--- config.mk ---
export PLATFORM = asap7
export DESIGN_NAME = mem_loader
export DESIGN_NICKNAME = d
export VERILOG_FILES = /design/src/rtl/mem_loader.sv
export SDC_FILE = /design/constraint.sdc
export NUM_CORES = 1
export LEC_CHECK = 0
export BUFFER_PORTS_ARGS = -buffer_cell BUFx2_ASAP7_75t_R
export CAP_MARGIN = 20
export CORE_MARGIN = 1.5
export CORE_UTILIZATION = 51
export CORNER = WC
export CTS_CLUSTER_SIZE = 14
export DETAILED_ROUTE_END_ITERATION = 8
export PLACE_DENSITY = 0.84
export SLEW_MARGIN = 10
export SYNTH_ARGS = -nofsm -noshare
export SYNTH_HDL_FRONTEND = slang
export SYNTH_SLANG_ARGS = --single-unit
--- constraint.sdc ---
# times in ps, capacitances in fF
create_clock -name clock -period 380 [get_ports clock]
set_input_delay 0 -clock clock [delete_from_list [all_inputs] [get_ports clock]]
set_output_delay 0 -clock clock [all_outputs]
set_load 2 [all_outputs]
--- src/rtl/mem_loader.sv ---
// Packs the host byte stream into little-endian 32-bit words and writes one
// batch of packets into the shared packet memory while the loader holds the grant.
module mem_loader #(
    parameter int unsigned WORDS_PER_PACK  = 6,
    parameter int unsigned PACKS_PER_BATCH = 8,
    parameter int unsigned TIMEOUT         = 1024
) (
    input  logic        clock,
    input  logic        reset,
    input  logic [7:0]  rx_data,
    input  logic        rx_valid,
    output logic        rx_ready,
    input  logic        OutOfData,
    input  logic        mem_grant,
    output logic [31:0] addrB,
    output logic [31:0] dataB,
    output logic        weB,
    output logic        DONE_WRITING,
    output logic        busy
);
    localparam int unsigned BATCH_WORDS = WORDS_PER_PACK * PACKS_PER_BATCH;
    localparam int unsigned WIDX_W      = (BATCH_WORDS > 1) ? $clog2(BATCH_WORDS) : 1;
    localparam int unsigned TCNT_W      = (TIMEOUT > 1) ? $clog2(TIMEOUT) : 1;
    localparam logic [WIDX_W-1:0] LAST_IDX = WIDX_W'(BATCH_WORDS - 1);
    localparam logic [TCNT_W-1:0] TCNT_MAX = TCNT_W'(TIMEOUT - 1);

    typedef enum logic [2:0] {
        S_IDLE,
        S_LOAD,
        S_WRITE,
        S_DONE,
        S_HOLD
    } state_t;

    state_t              r_state;
    state_t              w_next;
    logic [1:0]          r_byte_cnt;
    logic [23:0]         r_shift;
    logic [31:0]         r_data;
    logic [WIDX_W-1:0]   r_word_idx;
    logic [TCNT_W-1:0]   r_tcnt;
    logic                r_busy;
    logic                w_grant;
    logic                w_accept;
    logic                w_abort;
    logic                w_timeout;

    assign w_grant = OutOfData & mem_grant;
    assign addrB   = {30'(r_word_idx), 2'b00};
    assign dataB   = r_data;
    assign busy    = r_busy;

    always_ff @(posedge clock or posedge reset) begin
        if (reset) r_state <= S_IDLE;
        else       r_state <= w_next;
    end

    // Grant loss is tested first so it overrides both a same-cycle byte and a timeout.
    always_comb begin
        w_next       = r_state;
        rx_ready     = 1'b0;
        weB          = 1'b0;
        DONE_WRITING = 1'b0;
        w_accept     = 1'b0;
        w_abort      = 1'b0;
        w_timeout    = 1'b0;
        case (r_state)
            S_IDLE: begin
                if (w_grant) w_next = S_LOAD;
            end
            S_LOAD: begin
                rx_ready = 1'b1;
                if (!w_grant) begin
                    w_abort = 1'b1;
                    w_next  = S_IDLE;
                end else if (rx_valid) begin
                    w_accept = 1'b1;
                    if (r_byte_cnt == 2'd3) w_next = S_WRITE;
                end else if (r_busy && (r_tcnt == TCNT_MAX)) begin
                    w_timeout = 1'b1;
                end
            end
            S_WRITE: begin
                if (!w_grant) begin
                    w_abort = 1'b1;
                    w_next  = S_IDLE;
                end else begin
                    weB    = 1'b1;
                    w_next = (r_word_idx == LAST_IDX) ? S_DONE : S_LOAD;
                end
            end
            S_DONE: begin
                DONE_WRITING = 1'b1;
                w_next       = S_HOLD;
            end
            S_HOLD: begin
                if (!OutOfData) w_next = S_IDLE;
            end
            default: w_next = S_IDLE;
        endcase
    end

    always_ff @(posedge clock or posedge reset) begin
        if (reset) begin
            r_byte_cnt <= '0;
            r_shift    <= '0;
            r_data     <= '0;
            r_word_idx <= '0;
            r_tcnt     <= '0;
            r_busy     <= 1'b0;
        end else if (w_abort || w_timeout) begin
            r_byte_cnt <= '0;
            r_word_idx <= '0;
            r_tcnt     <= '0;
            r_busy     <= 1'b0;
        end else if (w_accept) begin
            r_busy <= 1'b1;
            r_tcnt <= '0;
            if (r_byte_cnt == 2'd3) begin
                r_data     <= {rx_data, r_shift};
                r_byte_cnt <= '0;
            end else begin
                r_shift[{r_byte_cnt, 3'b000} +: 8] <= rx_data;
                r_byte_cnt <= r_byte_cnt + 2'd1;
            end
        end else if (r_state == S_LOAD && r_busy) begin
            r_tcnt <= r_tcnt + 1'b1;
        end else if (r_state == S_WRITE) begin
            r_word_idx <= (r_word_idx == LAST_IDX) ? '0 : r_word_idx + 1'b1;
        end else if (r_state == S_DONE) begin
            r_busy <= 1'b0;
        end
    end
endmodule

==> summary.txt <==
Detailed routing
  – Routed WL: 1214 µm
  – M3 routed WL: 647 µm
  – Vias per Instance: 6.157
  – DRT Pass-1 Iters: 4
  – 1st-iter DRT viols: 58
  – DRC: 0
  – DRT M2 WL: 400 µm
  – M4 WL: 122 µm
  – Vias post-DR: 4187
  – Antenna-violating nets left: 0
  – DR WL/cell: 1.785 µm

Die
  – Die Span Y: 13.52 µm
  – Die width: 13.52 µm
  – Num rows: 38
  – Core area: 107.5 µm²
  – Die area: 182.7 µm²
  – Starting Density: 0.5250
  – I/O pin count: 81

Yosys
  – Top_reg_cell synth: DFFASRHQNx1
  – Synth Register Bits: 78
  – Mapped Cells: 380
  – Post-Syn Area per Cell: 0.1485 µm²
  – Top cells by count, synth: 78 x DFFASRHQNx1, 48 x INVx1, 37 x OA21x2, 35 x BUFx2, 34 x AND2x2
  – Synth Cell Area: 56.43 µm²
  – Largest cells by area after synthesis: DFFASRHQNx1 52%, OA21x2 6.7%, AND2x2 5.3%, AOI21x1 5.0%, NAND2x1 4.8%
  – Sequential area share after synthesis: 0.5240
  – Most frequent cell after synthesis: DFFASRHQNx1
  – Ys Warns: 1
  – Count of different cell masters after synthesis: 31
  – Ys async rst share: 1.000
  – Area leader, netlist: DFFASRHQNx1
  – Synth top area share: 0.5240

Setup path
  – Cell breakdown of the critical path: OR5x1 > OR4x2 > XOR2x2 > AND3x2
  – Crit path max-delay cell type: DFFASRHQNx1
  – CP max stage delay: 103 ps
  – Critical Path RT: 447 ps
  – Worst setup EP type: register
  – Setup CP Type: register to register
  – Crit path DAT: 456 ps
  – Critical R2R Capture: r_tcnt[5]
  – Worst Setup Start Kind: register
  – R2R Setup Slk: -10 ps
  – Crit path max fanout: 4
  – Cells on worst reg2reg path: 4
  – Reg2Reg Launch Point: r_tcnt[3]

Clocking
  – Maximum level of the CTS H-tree: 3
  – Clock root buffer: BUFx2
  – Maximum buffer depth of the clock tree: 2
  – Worst skew pair latency: 98 ps
  – TritonCTS Buffers: 9
  – CTS tree: done
  – Clk sink count: 78
  – Clock transition at path regs: 56 ps

Layout
  – Sequential cell area: 29.57 µm²
  – # fillers: 531
  – Fin nets: 612
  – Layout cell share with drive strength beyond 1: 0.4570
  – Antenna cells: 0
  – Area grow syn2layout: 30.46%
  – Multi-input gate area: 21.81 µm²
  – Post-layout util: 0.6849
  – Fin cells: 680

Timing
  – Worst Setup Slack, final: -9.521 ps
  – Minimum clock period: 389.5 ps
  – Clk_skew: 10.79 ps
  – Fin crit share: 1.025
  – Max-slew violations: 0
  – Worst slew pin tran: 243.6 ps
  – Normalized max-slew margin: 0.2389
  – Worst hold slack: 6.737 ps
  – Count of final hold-check violations: 0
  – Setup TNS Final: -120.9 ps
  – Unrepaired setup endpoints after global routing: true
  – Final setup fails: 27
  – Maximum clock rate: 2567 MHz

Power and ir drop
  – Switch Pwr: 0.1531 mW
  – Pwr dens: 6206 mW/mm²
  – Internal Pwr Total: 0.3029 mW
  – Comb power frac: 0.332
  – Power, Total: 0.4569 mW
  – Clk pwr share: 0.242
  – Switching share of power: 0.3350
  – Share of total power in sequential cells: 0.426
  – Worst ir drop on vdd: 2.936 mV
  – Static Leakage: 846.2 nW

Run status
  – Failing checks: setup timing
  – Status: finished with violations

Global route
  – Vias in the first global route: 3908
  – Remaining Overflow, GRT: 0
  – Total GRT Usage: 0.07930
  – First-pass GRT wire length: 1877 µm
  – Pin count of the biggest net entering global routing: 37

Worst hold path
  – Hold EP: r_state[1]
  – Hold Path Class: input port to register
  – WHS Path Cells: 5
  – Hold Path Origin: mem_grant

Place
  – Detailed Place HPWL: 821.9 µm
  – RePlAce Congestion: 0.5230
  – Input/output buffers: 54
  – DP Cell Count: 598

Job
  – Max-cap violations: 0
-- power groups by stage --
stage | logic [mW] | clock network [mW] | registers [mW]
6_report | 0.152 | 0.110 | 0.195
5_1_grt | 0.158 | 0.117 | 0.196
4_1_cts | 0.137 | 0.111 | 0.194
2_1_floorplan | 0.0962 | 0 | 0.202
3_5_place_dp | 0.116 | 0 | 0.200
3_3_place_gp | 0.113 | 0 | 0.200
-- worst max-delay path: cells and delay by family, from the launching register on --
kind             cells  cell delay [ps]
XOR/XNOR             1               52
flip-flops           1              103
AND/OR/NAND/NOR      3              206
-- layout make-up --
cell class	count	area share
clock inverter	2	0.001981
tie	104	0.06179
sequential	78	0.4017
multi-input combinational	210	0.2963
timing repair buffer	148	0.1602
inverter	48	0.02911
tap	76	0.03010
clock buffer	14	0.01882
-- layer usage --
metal  global-route usage  vias up  share of wire
M1                      -     1539              -
M6                      0        0              0
M3                 0.1764      309           0.53
M4                0.01990       58           0.10
M5                0.02493        0          0.035
M2                 0.1629     2281           0.33
M7                      0        -              0
-- cells in the final DEF (no fill, tap or decap) --
master       instances
OA21x2              38
BUFx3               19
AOI22x1              1
AO21x1               4
XNOR2x2              2
NOR2x2               1
BUFx6f              10
TIEHIx1             78
AND3x2               3
DFFASRHQNx1         78
INVx1               46
OR2x2               11
NAND3x1              1
XOR2x2               5
AND4x2               3
NAND2x1             27
BUFx2              130
OR3x1               11
NOR2x1               3
INVx2                1
NAND2x2              6
TIELOx1             26
AO32x1               1
INVx3                3
OR4x2                2
AND3x1              12
AND3x4               1
AND2x4               2
AO31x2               1
OR4x1                4
BUFx10               2
OR5x2                3
OAI21x1              5
BUFx8                1
AOI21x1             24
AND2x2              32
OR5x1                6
AND5x1               1
-- metrics by stage --
stage | setup WS [ps] | area, µm²
floorplan | -27.69 | 61.29
global placement | 3.807 | 66.16
detailed placement | -1.877 | 66.16
CTS | -8.091 | 71.76
global route | -18.80 | 73.61
finish | -9.521 | 73.61
-- sequential cells by signal, indices dropped and copies added (netlist names) --
signal,flops
dataB,32
r_shift,24
r_tcnt,10
r_word_idx,6
r_state,3
r_byte_cnt,2
busy,1
-- what timing repair did --
action | CTS | global route
setup buffers | 15 | 12
resized for setup | 5 | 21
hold buffers | 36 | 0
endpoints found under the hold margin | 72 | 0
cloned | 2 | 3
setup endpoints to repair | 19 | 59
pin swaps | 8 | 12
-- cells by family (layout without fill, tap and decap cells) --
group / after synthesis / after routing / share of synthesized area
other: 2 / 104 / 0.001550
DFF: 78 / 78 / 0.5240
AOI/OAI and AO/OA: 73 / 74 / 0.1419
and+or+nand+nor: 128 / 129 / 0.2111
buffers and inverters: 92 / 212 / 0.1016
xor gates and xnor gates: 7 / 7 / 0.01990
-- worst max path at each step --
stage | startpoint | endpoint
final | r_tcnt[3] | r_tcnt[5]
after global routing | r_state[1] | dataB[0]
after CTS | r_tcnt[0] | r_tcnt[6]
after detailed placement | r_tcnt[1] | r_tcnt[5]
after global placement | r_tcnt[1] | r_tcnt[5]
after floorplan | r_state[1] | dataB[0]
Power figures use the tool's default switching activity.
